===== src/rtl/pim_tile_scheduler.sv =====
// rtl/pim_tile_scheduler.sv - splits one square matmul into tile jobs and dispatches them to PIM units
// One job in flight per unit; done pulses once every unit has finished its last job.
module pim_tile_scheduler #(
  parameter int NUM_UNITS   = 4,
  parameter int MATRIX_SIZE = 4,
  parameter int CAP         = 2,
  parameter int LEN         = 10
) (
  input  logic                 clk,
  input  logic                 rst_n,
  input  logic                 start,
  input  logic [LEN-1:0]       base_a,
  input  logic [LEN-1:0]       base_b,
  input  logic [LEN-1:0]       base_c,
  output logic [NUM_UNITS-1:0] job_valid,
  input  logic [NUM_UNITS-1:0] job_ready,
  output logic [LEN-1:0]       job_a_addr,
  output logic [LEN-1:0]       job_b_addr,
  output logic [LEN-1:0]       job_c_addr,
  output logic                 job_acc,
  output logic                 job_last,
  input  logic [NUM_UNITS-1:0] unit_done,
  output logic                 busy,
  output logic                 done,
  output logic                 err
);

  localparam int T      = MATRIX_SIZE / CAP;
  localparam int TILES  = T * T;
  localparam int GROUPS = (TILES + NUM_UNITS - 1) / NUM_UNITS;
  localparam int GW     = (GROUPS > 1) ? $clog2(GROUPS) : 1;
  localparam int KW     = (T > 1) ? $clog2(T) : 1;
  localparam int SW     = (NUM_UNITS > 1) ? $clog2(NUM_UNITS) : 1;
  localparam int ROW    = CAP * MATRIX_SIZE;

  localparam logic [1:0] S_IDLE  = 2'd0;
  localparam logic [1:0] S_ISSUE = 2'd1;
  localparam logic [1:0] S_DRAIN = 2'd2;

  logic [1:0]           r_state;
  logic [GW-1:0]        r_grp;
  logic [KW-1:0]        r_k;
  logic [SW-1:0]        r_slot;
  logic [NUM_UNITS-1:0] r_busy;
  logic [LEN-1:0]       r_base_a;
  logic [LEN-1:0]       r_base_b;
  logic [LEN-1:0]       r_base_c;
  logic                 r_done;
  logic                 r_err;

  logic [31:0]          w_tile;
  logic [31:0]          w_tr;
  logic [31:0]          w_tc;
  logic [LEN-1:0]       w_a;
  logic [LEN-1:0]       w_b;
  logic [LEN-1:0]       w_c;
  logic                 w_issue;
  logic                 w_accept;
  logic                 w_slot_last;
  logic                 w_k_last;
  logic                 w_grp_last;
  logic                 w_final;
  logic                 w_hs;
  logic                 w_err_evt;
  logic [NUM_UNITS-1:0] w_sel;
  logic [NUM_UNITS-1:0] w_fire;

  assign w_tile = 32'(r_grp) * NUM_UNITS + 32'(r_slot);
  assign w_tr   = w_tile / T;
  assign w_tc   = w_tile % T;
  assign w_a    = LEN'(32'(r_base_a) + w_tr * ROW + 32'(r_k) * CAP);
  assign w_b    = LEN'(32'(r_base_b) + 32'(r_k) * ROW + w_tc * CAP);
  assign w_c    = LEN'(32'(r_base_c) + w_tr * ROW + w_tc * CAP);

  // Slots whose tile index runs past TILES only occur at the tail of a group,
  // so treating the last populated slot as the wrap point skips them in 0 cycles.
  assign w_slot_last = (r_slot == SW'(NUM_UNITS - 1)) || (w_tile + 1 >= TILES);
  assign w_k_last    = (r_k == KW'(T - 1));
  assign w_grp_last  = (r_grp == GW'(GROUPS - 1));
  assign w_final     = w_slot_last & w_k_last & w_grp_last;

  assign w_issue  = (r_state == S_ISSUE);
  assign w_accept = (r_state == S_IDLE) & start;
  assign w_sel    = NUM_UNITS'(1) << r_slot;

  assign job_valid  = (w_issue && !r_busy[r_slot]) ? w_sel : '0;
  assign job_a_addr = w_issue ? w_a : '0;
  assign job_b_addr = w_issue ? w_b : '0;
  assign job_c_addr = w_issue ? w_c : '0;
  assign job_acc    = w_issue & (r_k != '0);
  assign job_last   = w_issue & w_k_last;

  assign w_fire    = job_valid & job_ready;
  assign w_hs      = |w_fire;
  assign w_err_evt = |(unit_done & ~r_busy) | |(job_ready & ~job_valid);

  assign busy = (r_state != S_IDLE);
  assign done = r_done;
  assign err  = r_err;

  always_ff @(posedge clk or negedge rst_n) begin
    if (!rst_n) begin
      r_state  <= S_IDLE;
      r_grp    <= '0;
      r_k      <= '0;
      r_slot   <= '0;
      r_busy   <= '0;
      r_base_a <= '0;
      r_base_b <= '0;
      r_base_c <= '0;
      r_done   <= 1'b0;
      r_err    <= 1'b0;
    end else begin
      r_done <= 1'b0;
      r_busy <= (r_busy & ~unit_done) | w_fire;
      r_err  <= (w_accept ? 1'b0 : r_err) | w_err_evt;
      case (r_state)
        S_IDLE: begin
          if (start) begin
            r_base_a <= base_a;
            r_base_b <= base_b;
            r_base_c <= base_c;
            r_grp    <= '0;
            r_k      <= '0;
            r_slot   <= '0;
            r_state  <= S_ISSUE;
          end
        end
        S_ISSUE: begin
          if (w_hs) begin
            if (w_final) begin
              r_state <= S_DRAIN;
            end else if (!w_slot_last) begin
              r_slot <= r_slot + 1'b1;
            end else begin
              r_slot <= '0;
              if (!w_k_last) begin
                r_k <= r_k + 1'b1;
              end else begin
                r_k   <= '0;
                r_grp <= r_grp + 1'b1;
              end
            end
          end
        end
        S_DRAIN: begin
          if (r_busy == '0) begin
            r_done  <= 1'b1;
            r_state <= S_IDLE;
          end
        end
        default: r_state <= S_IDLE;
      endcase
    end
  end

endmodule


===== config.mk =====
export PLATFORM = ihp-sg13g2
export DESIGN_NAME = pim_tile_scheduler
export DESIGN_NICKNAME = d
export VERILOG_FILES = /design/src/rtl/pim_tile_scheduler.sv
export SDC_FILE = /design/constraint.sdc
export NUM_CORES = 1
export LEC_CHECK = 0
export ABC_CLOCK_PERIOD_IN_PS = 2200
export BUFFER_PORTS_ARGS = -buffer_cell sg13g2_buf_4
export CELL_PAD_IN_SITES_DETAIL_PLACEMENT = 0
export CELL_PAD_IN_SITES_GLOBAL_PLACEMENT = 1
export CORE_MARGIN = 20
export CORE_UTILIZATION = 45
export DETAILED_ROUTE_END_ITERATION = 16
export GPL_ROUTABILITY_DRIVEN = 0
export PLACE_DENSITY = 0.95
export SETUP_SLACK_MARGIN = 0.2
export SYNTH_ARGS = -nofsm -noshare
export SYNTH_HDL_FRONTEND = slang
export SYNTH_SLANG_ARGS = --single-unit

===== constraint.sdc =====
create_clock -name clk -period 2.2 [get_ports clk]
set_clock_uncertainty 0.1 [all_clocks]
set_input_delay 0.33 -clock clk [delete_from_list [all_inputs] [get_ports clk]]
set_output_delay 0.33 -clock clk [all_outputs]
set_load 0.05 [all_outputs]

After elaboration in Yosys (flattened, before gate mapping). Cells that the tools add are included.

$add $sub $neg: 11. Bitwise logic cells: 15. Eq/ne operators: 10. Muxes and demuxes: 30. Shift-type cells: 1. Reduce and logical (&&, ||, !) cells: 15. Order comparisons: 2.

Operators with widths (number): $add 10x2->10 (3); $mux 10 (3); $add 10x6->10 (2); $and 4x4->4 (4); $mux 2 (8); $mux 1 (13); $not 4->4 (3); $reduce_or 4->1 (3); $add 10x4->10 (1); $ne 2x2->1 const B (4); $reduce_and 4->1 (2); $ne 2x1->1 const B (3); $pmux 2 s3 (1); $reduce_and 6->1 (1); $add 4x1->5 const B (1); $ge 5x3->1 const B (1); $reduce_and 5->1 (1); $add 3x2->4 (1); $and 1x1->1 (4); $eq 2x2->1 const B (2); $logic_not 4->1 (1); $mux 4 (1); $or 4x4->4 (1); $pmux 1 s2 (2); other kinds (15) (18).

Output and inout port bits: 39. Bits in registers: 42.

Depth between registers and ports, before layout. Gate-level depths: netlist of run 1.

Depth after elaboration: 10. Gate-level depth with buffers: 7. Mapped depth without buffers: 5.

Least setup slack after synthesis of run 1. No wires, ideal clock.

Path kind: flip-flop to output port. Start: register r_state[1]. End: output job_last. Required time: 1.770 ns. Path slack: 0.473 ns. Arrival: 1.297 ns. Stages on the path, launching flop included: 6. Cells stage by stage: dfrbpq_1 > nand2b_2 > buf_1 > buf_1 > nor2_1 > buf_1.

Word-level cells in the longest chain between the ends: 2.

Ends and longest elaborated chain: from (decl) (RTL line 40) `logic [1:0] r_state;`; from (signal assigned) (RTL line 103) `r_state <= S_IDLE;`; from (signal assigned) (RTL line 126) `r_state <= S_ISSUE;`; from (signal assigned) (RTL line 132) `r_state <= S_DRAIN;`; $eq 2x1->1 (RTL line 82) `assign w_issue = (r_state == S_ISSUE);`; $and 1x1->1; to (decl) (RTL line 21) `output logic job_last,`.

No other way between the ends.

Worst setup path in the final report of run 1.
Start: register r_grp. End: output job_a_addr[6].

Word-level cells in the longest chain between the ends: 4.

Ends and longest elaborated chain: from (decl) (RTL line 41) `logic [GW-1:0] r_grp;`; from (signal assigned) (RTL line 141) `r_grp <= r_grp + 1'b1;`; $add 3x2->4 (RTL line 68) `assign w_tile = 32'(r_grp) * NUM_UNITS + 32'(r_slot);`; $add 10x6->10 (RTL line 71) `assign w_a = LEN'(32'(r_base_a) + w_tr * ROW + 32'(r_k) * CAP);`; $add 10x2->10 (RTL line 71); $mux 10 (RTL line 87) `assign job_a_addr = w_issue ? w_a : '0;`; to (decl) (RTL line 17) `output logic [LEN-1:0] job_a_addr,`.

No other way between the ends.

==> results of run 1 <==
-- worst max-delay path, delay by kind of cell, from the launching register on --
kind                      cells  cell delay (ns)
xor gates and xnor gates      1             0.12
buffers and inverters         2             0.29
DFF                           1             0.24
and+or+nand+nor               3             0.54
-- stage by stage --
stage          utilization (%)  std cells  hold slack [ns]  area, µm²
2_1_floorplan                -        267            0.192       4630
3_3_place_gp              58.0        352            0.209       5770
3_5_place_dp              58.0        352            0.211       5770
4_1_cts                   59.6        367            0.149       5930
5_1_grt                   59.7        368            0.137       5940
6_report                  59.7        368            0.157       5940
-- kinds of logic after synthesis --
logic type	synth area share (%)
xor+xnor	8.46
mux	13.7
buf+inv	5.17
simple gates	21.7
flops	44.4
compound gates	6.50
-- power groups by stage --
stage | registers, W | logic [W] | clock network, W
floorplan | 0.00162 | 0.00188 | 0
global placement | 0.00168 | 0.00265 | 0
detailed placement | 0.00170 | 0.00267 | 0
CTS | 0.00168 | 0.00269 | 0.000342
global route | 0.00171 | 0.00282 | 0.000372
finish | 0.00168 | 0.00266 | 0.000334
-- area by class of cell --
class                   count  area, µm²  share of cell area, %
multi-input cells         195       2340                   39.3
flip-flops and latches     42       2060                   34.6
repair buffers            100       1300                   21.9
clock buffers               9        131                   2.20
inverters                  16       87.1                   1.47
clock inverters             6       32.7                  0.549
-- metal layers --
| metal | wire (µm) | global-route usage, % | up-vias |
|---|---|---|---|
| Metal3 | 4230 | 10.2 | 12 |
| Metal2 | 5180 | 16.6 | 958 |
| Metal5 | 0 | 0 | - |
| Metal4 | 57 | 0 | 0 |
| Metal1 | - | - | 1145 |
-- placed cells by master (no fill, tap or decap), drive strengths merged --
| cell type | n |
|---|---|
| and3 | 2 |
| a21o | 3 |
| and4 | 4 |
| dfrbpq | 42 |
| mux2 | 35 |
| buf | 109 |
| nor2b | 5 |
| or3 | 2 |
| a21oi | 5 |
| a22oi | 5 |
| nand4 | 2 |
| or2 | 4 |
| nor2 | 29 |
| nor4 | 10 |
| or4 | 1 |
| nand3 | 9 |
| and2 | 11 |
| a221oi | 4 |
| nor3 | 6 |
| xor2 | 10 |
| nand2 | 15 |
| nand3b | 1 |
| xnor2 | 17 |
| o21ai | 11 |
| nand2b | 4 |
| inv | 22 |
-- worst paths after layout --
check,from,end,slack [ns],depth (start not counted)
setup / recovery,r_grp,job_a_addr[6],0.36,6
max in group asynchronous,rst_n,r_base_b[7],1.23,3
min in group asynchronous,rst_n,r_base_c[7],0.22,1
setup reg to reg,r_slot[0],r_slot[0],0.57,7
hold / removal,unit_done[3],r_busy[3],0.16,2
hold reg to reg,r_base_a[0],r_base_a[0],0.22,1
-- state kept, by name, indices dropped and copies added, names as in the netlist --
register	cells
err	1
r_base_c	10
r_base_b	10
r_busy	4
r_grp	1
r_state	2
r_base_a	10
r_k	1
done	1
r_slot	2
==> reports/results.tsv, run 1 <==
metric	value	unit
largest net degree at the start of global routing	9	
DR iter-0 viols	122	
Layout fillers	551	
Synth cell types	33	
total track usage	6.49	%
Layout Nets	405	
Setup WS pre-CTS	0.548	ns
DRC	0	
Wirelength per Cell	25.7	µm
Post-Route WL	9.47	mm
RSZ-0062 raised after global routing	false	
first-pass GRT wire length	14.6	mm
fin. max-slew vios	0	
Switching Share	41.9	%
cts repair resizes	0	
initial antenna violation count	0	
Port Buffer Count	79	
CP required	1.77	ns
Logic pwr share	56.9	%
pins over their fanout limit	0	
slowest stage cell, crit path	nor4_1	
DR pass1 iterations	4	
Power Internal	0.00271	W
Leakage	288	nW
CP endpoint kind	output pin	
Achievable Freq	0.545	GHz
clk sink count	42	
final hold viol count	0	
Synth Instances	267	
final HPWL from detailed placement	7.87	mm
Worst slew margin	80.0	%
Crit path largest cell delay	0.32	ns
Tightest Hold Check Type	in -> reg	
critical-path cell list	buf_1, nor4_1, nor3_1, xnor2_1, nor2_1, buf_4	
worst skew pair latency	0.22	ns
total grt overflow	0	
Final Cycle Share	83.4	%
Synth Area per Inst	17.3	µm²
Area Overhead vs Synth	28.3	%
Pwr Total	0.00467	W
register bit total from synthesis	42	
PD cells	786	nW/µm²
chip width	141	µm
Reg power frac	35.9	%
most common cell in the netlist	dfrbpq_1	
Clk network pwr share	7.2	%
commonest cells in the netlist	42 x dfrbpq_1, 35 x mux2_1, 29 x nor2_1	
maxcap violations	0	
Num CTS Buffers	9	
Crit Path Max Fanout	6	
full die area	20000	µm²
cell taking the most area after synthesis	dfrbpq_1	
Seq/Total Area, Yosys	44.4	%
total number of vias	2115	
Period minus WS final	1.84	ns
core area	9950	µm²
Post-CTS Setup Inserts	0	
crit path kind	reg -> out	
setup violators final	0	
Setup TNS	0	ns
Max Root-Sink Buffers	2	
FP Rows	26	
root buffer cell	buf_4	
Peak VDD IR	9.82	mV
n_taps	0	
vias per inst	5.75	
CP startpoint kind	register	
final worst slack	0.364	ns
yosys warns	1	
Mapped Nets	308	
CTS H-tree lvls	3	
post-route ant nets	0	
mapped cell area	4630	µm²
worst slew pin tran	0.502	ns
Data arrival, critical path	1.41	ns
share of layout cells above drive strength 1	26.6	%
sw power	0.00196	W
hold_buf cts	0	
vias in the first global route	2216	
Clock Pin Slew Worst Setup and Hold Paths	0.05	ns
top cells by area, synth	dfrbpq_1 44%, mux2_1 14%, xnor2_1 5.3%, nor2_1 4.5%, xor2_1 3.1%	
Primary FF master, synth	dfrbpq_1	
CTS tree	done	
ant diodes	0	
initial core utilization	46.5	%
# IOs	80	
outcome	complete, no violations	
Yosys top cell area share	44.4	%
Die Y	141	µm
No activity file was read; power rests on OpenSTA's default activity.
==> inputs of run 2 (changes only) <==
Settings changed: ABC_AREA set to 1, ABC_CLOCK_PERIOD_IN_PS 2200 to 1530, CORE_UTILIZATION 45 to 37, PLACE_DENSITY 0.95 to 0.87.
Clock period 2.2 ns to 1.53 ns, I/O delays scaled along.
==> run 2 against run 1 <==
Net effect:
- the run now ends with negative setup slack unresolved
- sequential cell count stayed put
- global-route usage grew 0.32 points
- combinational power increased by 92%
- largest cell class is now buffers
- worst hold slack lost 0.10 ns
- core utilization rose by 3.2 points
- via count increased by 17%
==> reports/results.tsv, run 2 <==
metric	value	unit	change
worst slew pin tran	0.263	ns	-0.239 ns
Leakage	335	nW	+16%
DR pass1 iterations	4		unchanged
most common cell in the netlist	nor2_1		
maxcap violations	0		unchanged
total track usage	6.81	%	+0.32 points
Crit Path Max Fanout	4		-2
Finished Layout Cells	471		+28%
Synth Instances	288		+7.9%
slowest stage cell, crit path	dfrbpq_2		
full die area	22200	µm²	+11%
Area Overhead vs Synth	64.5	%	
PD cells	1110	nW/µm²	+41%
CP required	1.20	ns	-0.57 ns
final hold viol count	0		unchanged
n_taps	0		unchanged
Data arrival, critical path	1.38	ns	-0.03 ns
ant diodes	0		unchanged
Worst slew margin	89.5	%	+9.5 points
most common cell after layout, fill and taps aside	buf_1		
vias per inst	5.24		-8.8%
# IOs	80		unchanged
utilization after layout	62.9	%	+3.2 points
DR iter-0 viols	131		+7.4%
Post-Route WL	11.2	mm	+18%
fin. max-slew vios	0		unchanged
initial antenna violation count	0		unchanged
Synth cell types	26		-21%
most frequent cells in the layout	79 x buf_1, 54 x buf_4, 42 x buf_8, 31 x dfrbpq_1, 27 x inv_1		
placed cell area	5900	µm²	+2.2%
Clock Pin Slew Worst Setup and Hold Paths	0.05	ns	about the same
Tightest Hold Check Type	in -> reg		
Power Internal	0.00489	W	+80%
Reg power frac	30.1	%	-5.8 points
vias in the first global route	2518		+14%
sw power	0.00311	W	+59%
CTS tree	done		
top cells by area, synth	dfrbpq_1 47%, mux2_1 9.9%, nor2_1 7.1%, nor3_1 4.7%, nand2_1 4.6%		
outcome	complete, but fails checks		
critical-path cell list	xnor2_1, nor2_2, nor2b_2, nor2b_2, and2_2, nand2_2, nor2b_2, buf_1, nor2_2, nor3_2, buf_8		
total number of vias	2470		+17%
Final Cycle Share	112	%	
Primary FF master, synth	dfrbpq_1		
DRC	0		unchanged
Yosys top cell area share	46.8	%	+2.4 points
Max Root-Sink Buffers	2		unchanged
Peak VDD IR	14.6	mV	+48%
setup violators final	16		+16
pins over their fanout limit	0		unchanged
commonest cells in the netlist	43 x nor2_1, 42 x dfrbpq_1, 32 x inv_1		
Logic pwr share	63.7	%	+6.8 points
Largest regs	r_base_a (10), r_base_b (10), r_base_c (10)		
Wirelength per Cell	23.7	µm	-7.7%
Seq/Total Area, Yosys	46.8	%	+2.4 points
RSZ-0062 raised after global routing	true		
CTS H-tree lvls	3		unchanged
Period minus WS final	1.71	ns	
Setup WS pre-CTS	-0.0108	ns	-0.559 ns
clk sink count	42		unchanged
final worst slack	-0.182	ns	-0.546 ns
failing checks	negative setup slack		
initial core utilization	38.3	%	-8.3 points
final hold slack	0.0520	ns	-0.105 ns
final HPWL from detailed placement	8.12	mm	+3.1%
Placed Instances	385		+9.4%
root buffer cell	buf_4		
total grt overflow	0		unchanged
largest net degree at the start of global routing	9		unchanged
first-pass GRT wire length	16.6	mm	+14%
Die Y	149	µm	+5.3%
CP endpoint kind	output pin		
Synth Area per Inst	15.3	µm²	-12%
core area	11500	µm²	+15%
post-route ant nets	0		unchanged
Crit path largest cell delay	0.21	ns	-0.11 ns
reg2reg setup slack	0.04	ns	-0.53 ns
share of layout cells above drive strength 1	45.4	%	+19 points
Clk network pwr share	6.2	%	-1.0 points
crit-path most repeated cell	nor2b_2		
chip width	149	µm	+5.3%
worst skew pair latency	0.23	ns	about the same
CP startpoint kind	register		
FP Rows	28		+7.7%
Switching Share	38.9	%	-3.0 points
Layout Nets	508		+25%
hold_buf cts	0		unchanged
yosys warns	1		unchanged
cell taking the most area after synthesis	dfrbpq_1		
Layout Cell Area excl Fill	7230	µm²	+22%
Achievable Freq	0.584	GHz	
Mapped Nets	329		+6.8%
Num CTS Buffers	9		unchanged
register bit total from synthesis	42		unchanged
crit path kind	reg -> out		
mapped cell area	4390	µm²	-5.1%
Port Buffer Count	79		unchanged
## run 2: final timing paths
check,depth (start not counted),to,from
worst max-delay path,11,job_b_addr[8],r_k
max in group asynchronous,3,r_grp,rst_n
min in group asynchronous,1,r_base_b[9],rst_n
worst min-delay path,2,r_busy[1],unit_done[1]
worst max register to register,14,r_grp,r_slot[0]
worst min register to register,2,done,r_state[1]
## run 2: layer usage
metal | routed length (µm) | vias up | track usage (%)
Metal5 | 0 | - | 0
Metal2 | 6330 | 1084 | 18.0
Metal4 | 266 | 0 | 0
Metal1 | - | 1339 | -
Metal3 | 4580 | 47 | 10.2
## run 2: power groups by stage
stage | Clock [W] | Combinational, W | Sequential, W
finish | 0.000496 | 0.00510 | 0.00241
floorplan | 0 | 0.00265 | 0.00232
detailed placement | 0 | 0.00377 | 0.00240
global route | 0.000557 | 0.00539 | 0.00244
global placement | 0 | 0.00374 | 0.00238
CTS | 0.000511 | 0.00481 | 0.00240
## run 2: metrics by stage
| step | total power, W | setup TNS [ns] |
|---|---|---|
| 6_report | 0.00801 | -1.74 |
| 3_3_place_gp | 0.00612 | 0 |
| 5_1_grt | 0.00839 | -3.80 |
| 4_1_cts | 0.00772 | -1.41 |
| 2_1_floorplan | 0.00497 | -0.0171 |
| 3_5_place_dp | 0.00617 | -0.0108 |
## run 2: repair_timing
item                       CTS  global route
resized for setup           85            22
pin swaps                   35            21
setup endpoints to repair   42            45
setup buffers               49            22
## run 2: worst max-delay path: cells and delay by family, from the launching register on
kind                   cells  cell delay, ns
buffers and inverters      2            0.22
flip-flops                 1            0.21
XOR/XNOR                   1            0.12
AND/OR/NAND/NOR            8            0.61
## run 2: cells by family (layout without fill, tap and decap cells)
logic type	Yosys count	count (layout)	synth area share [%]
xor+xnor	3	3	0.991
simple gates	150	150	29.9
compound gates	24	24	5.16
flops	42	42	46.8
mux	24	24	9.91
buf+inv	45	228	7.18
## run 2: final cells by class
type	count	area [µm²]
clock buffer	9	131
sequential	42	2080
inverter	34	238
clock inverter	6	32.7
fill	586	4250
multi-input combinational	201	2340
timing repair buffer	179	2410
==> inputs of run 3 (changes only) <==
Settings changed: BUFFER_PORTS_ARGS -buffer_cell sg13g2_buf_4 to unset, CORE_ASPECT_RATIO set to 0.9, CORE_UTILIZATION 37 to 43, DONT_BUFFER_PORTS set to 1, PLACE_DENSITY 0.87 to 0.86.
==> run 3 against run 2 <==
Net effect:
- worst setup slack lost 0.096 ns
- the flow finishes with violations (negative hold slack, negative setup slack)
- critical endpoint is now job_b_addr[3]
- final area shrank 4.5%
- critical path type unchanged
- core utilization grew 8.8 points
- critical path depth grew 1
- sequential share of layout area grew 1.3 points
- largest cell class is now multi-input combinational cells
==> reports/results.tsv, run 3 (synthesis results as in run 2) <==
metric	value	unit	change
outcome	complete, but fails checks		
failing checks	negative hold slack, negative setup slack		
Final Cycle Share	118	%	+6.3 points
Clock Pin Slew Worst Setup and Hold Paths	0.05	ns	about the same
total grt overflow	0		unchanged
Tightest Hold Check Type	in -> async		
CP required	1.20	ns	about the same
vias in the first global route	2430		-3.5%
Finished Layout Cells	453		-3.8%
CTS tree	done		
Data arrival, critical path	1.48	ns	+0.10 ns
ant diodes	0		unchanged
CP endpoint kind	output pin		
Area Overhead vs Synth	57.0	%	
root buffer cell	buf_4		
initial antenna violation count	0		unchanged
DR pass1 iterations	4		unchanged
DRC	0		unchanged
Wirelength per Cell	26.2	µm	+10%
post-route ant nets	0		unchanged
Achievable Freq	0.553	GHz	-5.3%
Die Y	136	µm	-8.8%
Num CTS Buffers	9		unchanged
# IOs	80		unchanged
final worst slack	-0.278	ns	-0.0959 ns
Largest regs	r_base_a (10), r_base_b (10), r_base_c (10)		
CP startpoint kind	register		
maxcap violations	0		unchanged
final hold slack	-0.00250	ns	-0.0545 ns
Layout Nets	490		-3.5%
Period minus WS final	1.81	ns	+0.0959 ns
vias per inst	5.72		+9.2%
Placed Instances	337		-12%
total track usage	7.60	%	+0.80 points
most frequent cells in the layout	89 x buf_1, 42 x buf_8, 32 x dfrbpq_1, 26 x nor2_1, 26 x inv_1		
FP Rows	24		-14%
chip width	147	µm	-1.6%
most common cell after layout, fill and taps aside	buf_1		
first-pass GRT wire length	16.4	mm	-1.3%
clk sink count	42		unchanged
worst slew pin tran	0.240	ns	-0.0232 ns
Port Buffer Count	0		-100%
Crit Path Max Fanout	3		-1
full die area	19900	µm²	-10%
final HPWL from detailed placement	7.43	mm	-8.5%
setup violators final	21		+5
total number of vias	2593		+5.0%
RSZ-0062 raised after global routing	true		
DR iter-0 viols	208		+59%
worst skew pair latency	0.23	ns	about the same
reg2reg setup slack	-0.01	ns	-0.05 ns
Max Root-Sink Buffers	2		unchanged
final hold viol count	2		+2
Worst slew margin	90.4	%	+0.93 points
largest net degree at the start of global routing	43		+34
fin. max-slew vios	0		unchanged
initial core utilization	45.7	%	+7.4 points
crit path kind	reg -> out		
Post-Route WL	11.9	mm	+6.0%
CTS H-tree lvls	3		unchanged
share of layout cells above drive strength 1	40.0	%	-5.5 points
pins over their fanout limit	0		unchanged
core area	9620	µm²	-16%
n_taps	0		unchanged
==> run 3: per-layer routing <==
metal	vias to the layer above	global-route usage [%]	wire length, µm
Metal1	1301	-	-
Metal2	1184	20.6	6420
Metal3	108	11.2	4740
Metal4	0	0	685
Metal5	-	0	0
==> run 3: worst paths after layout <==
kind | startpoint | end | cells past startpoint
worst max-delay path | r_k | job_b_addr[3] | 12
worst min-delay path | rst_n | err | 0
worst max register to register | r_slot[0] | r_busy[0] | 15
worst min register to register | r_base_a[0] | r_base_a[0] | 1
max in group asynchronous | rst_n | r_base_b[6] | 0
min in group clk | base_c[8] | r_base_c[8] | 2
==> run 3: cell type report <==
type | count | area, µm²
clock inverters | 6 | 32.7
clock buffers | 9 | 131
flip-flops and latches | 42 | 2080
repair buffers | 161 | 2060
inverters | 34 | 256
fillers | 409 | 2720
multi-input cells | 201 | 2340
==> run 3: stage by stage <==
| step | TNS [ns] | instance area [µm²] | utilization [%] | worst slack, ns | hold slack [ns] |
|---|---|---|---|---|---|
| floorplan | -0.0171 | 4660 | - | -0.0171 | 0.163 |
| global placement | 0 | 5510 | 57.2 | 0.0222 | 0.190 |
| CTS | -1.60 | 6460 | 67.1 | -0.149 | 0.00736 |
| finish | -2.66 | 6900 | 71.7 | -0.278 | -0.00250 |
| detailed placement | -0.0644 | 5510 | 57.2 | -0.0451 | 0.189 |
| global route | -5.37 | 6900 | 71.7 | -0.373 | -0.00444 |
==> run 3: what timing repair did <==
item                                    4_1_cts  5_1_grt
setup buffers                                65       31
endpoints found under the setup margin       42       47
gates resized for setup                      53       38
hold buffers                                  4        1
pin swaps                                    27       28
endpoints found under the hold margin         4        1
==> run 3: critical path, cell delays in order (launching register included) <==
cell and delay, ns:
dfrbpq_2 0.21, xnor2_1 0.12, buf_1 0.09, buf_2 0.08, buf_2 0.07, buf_2 0.07
buf_2 0.08, buf_2 0.08, buf_2 0.07, buf_2 0.07, nor2b_2 0.08, nor3_2 0.11
buf_8 0.11
Power of run 3 is not shown: default switching activity piles up to over one toggle a cycle in this logic, so the estimate is an artifact.
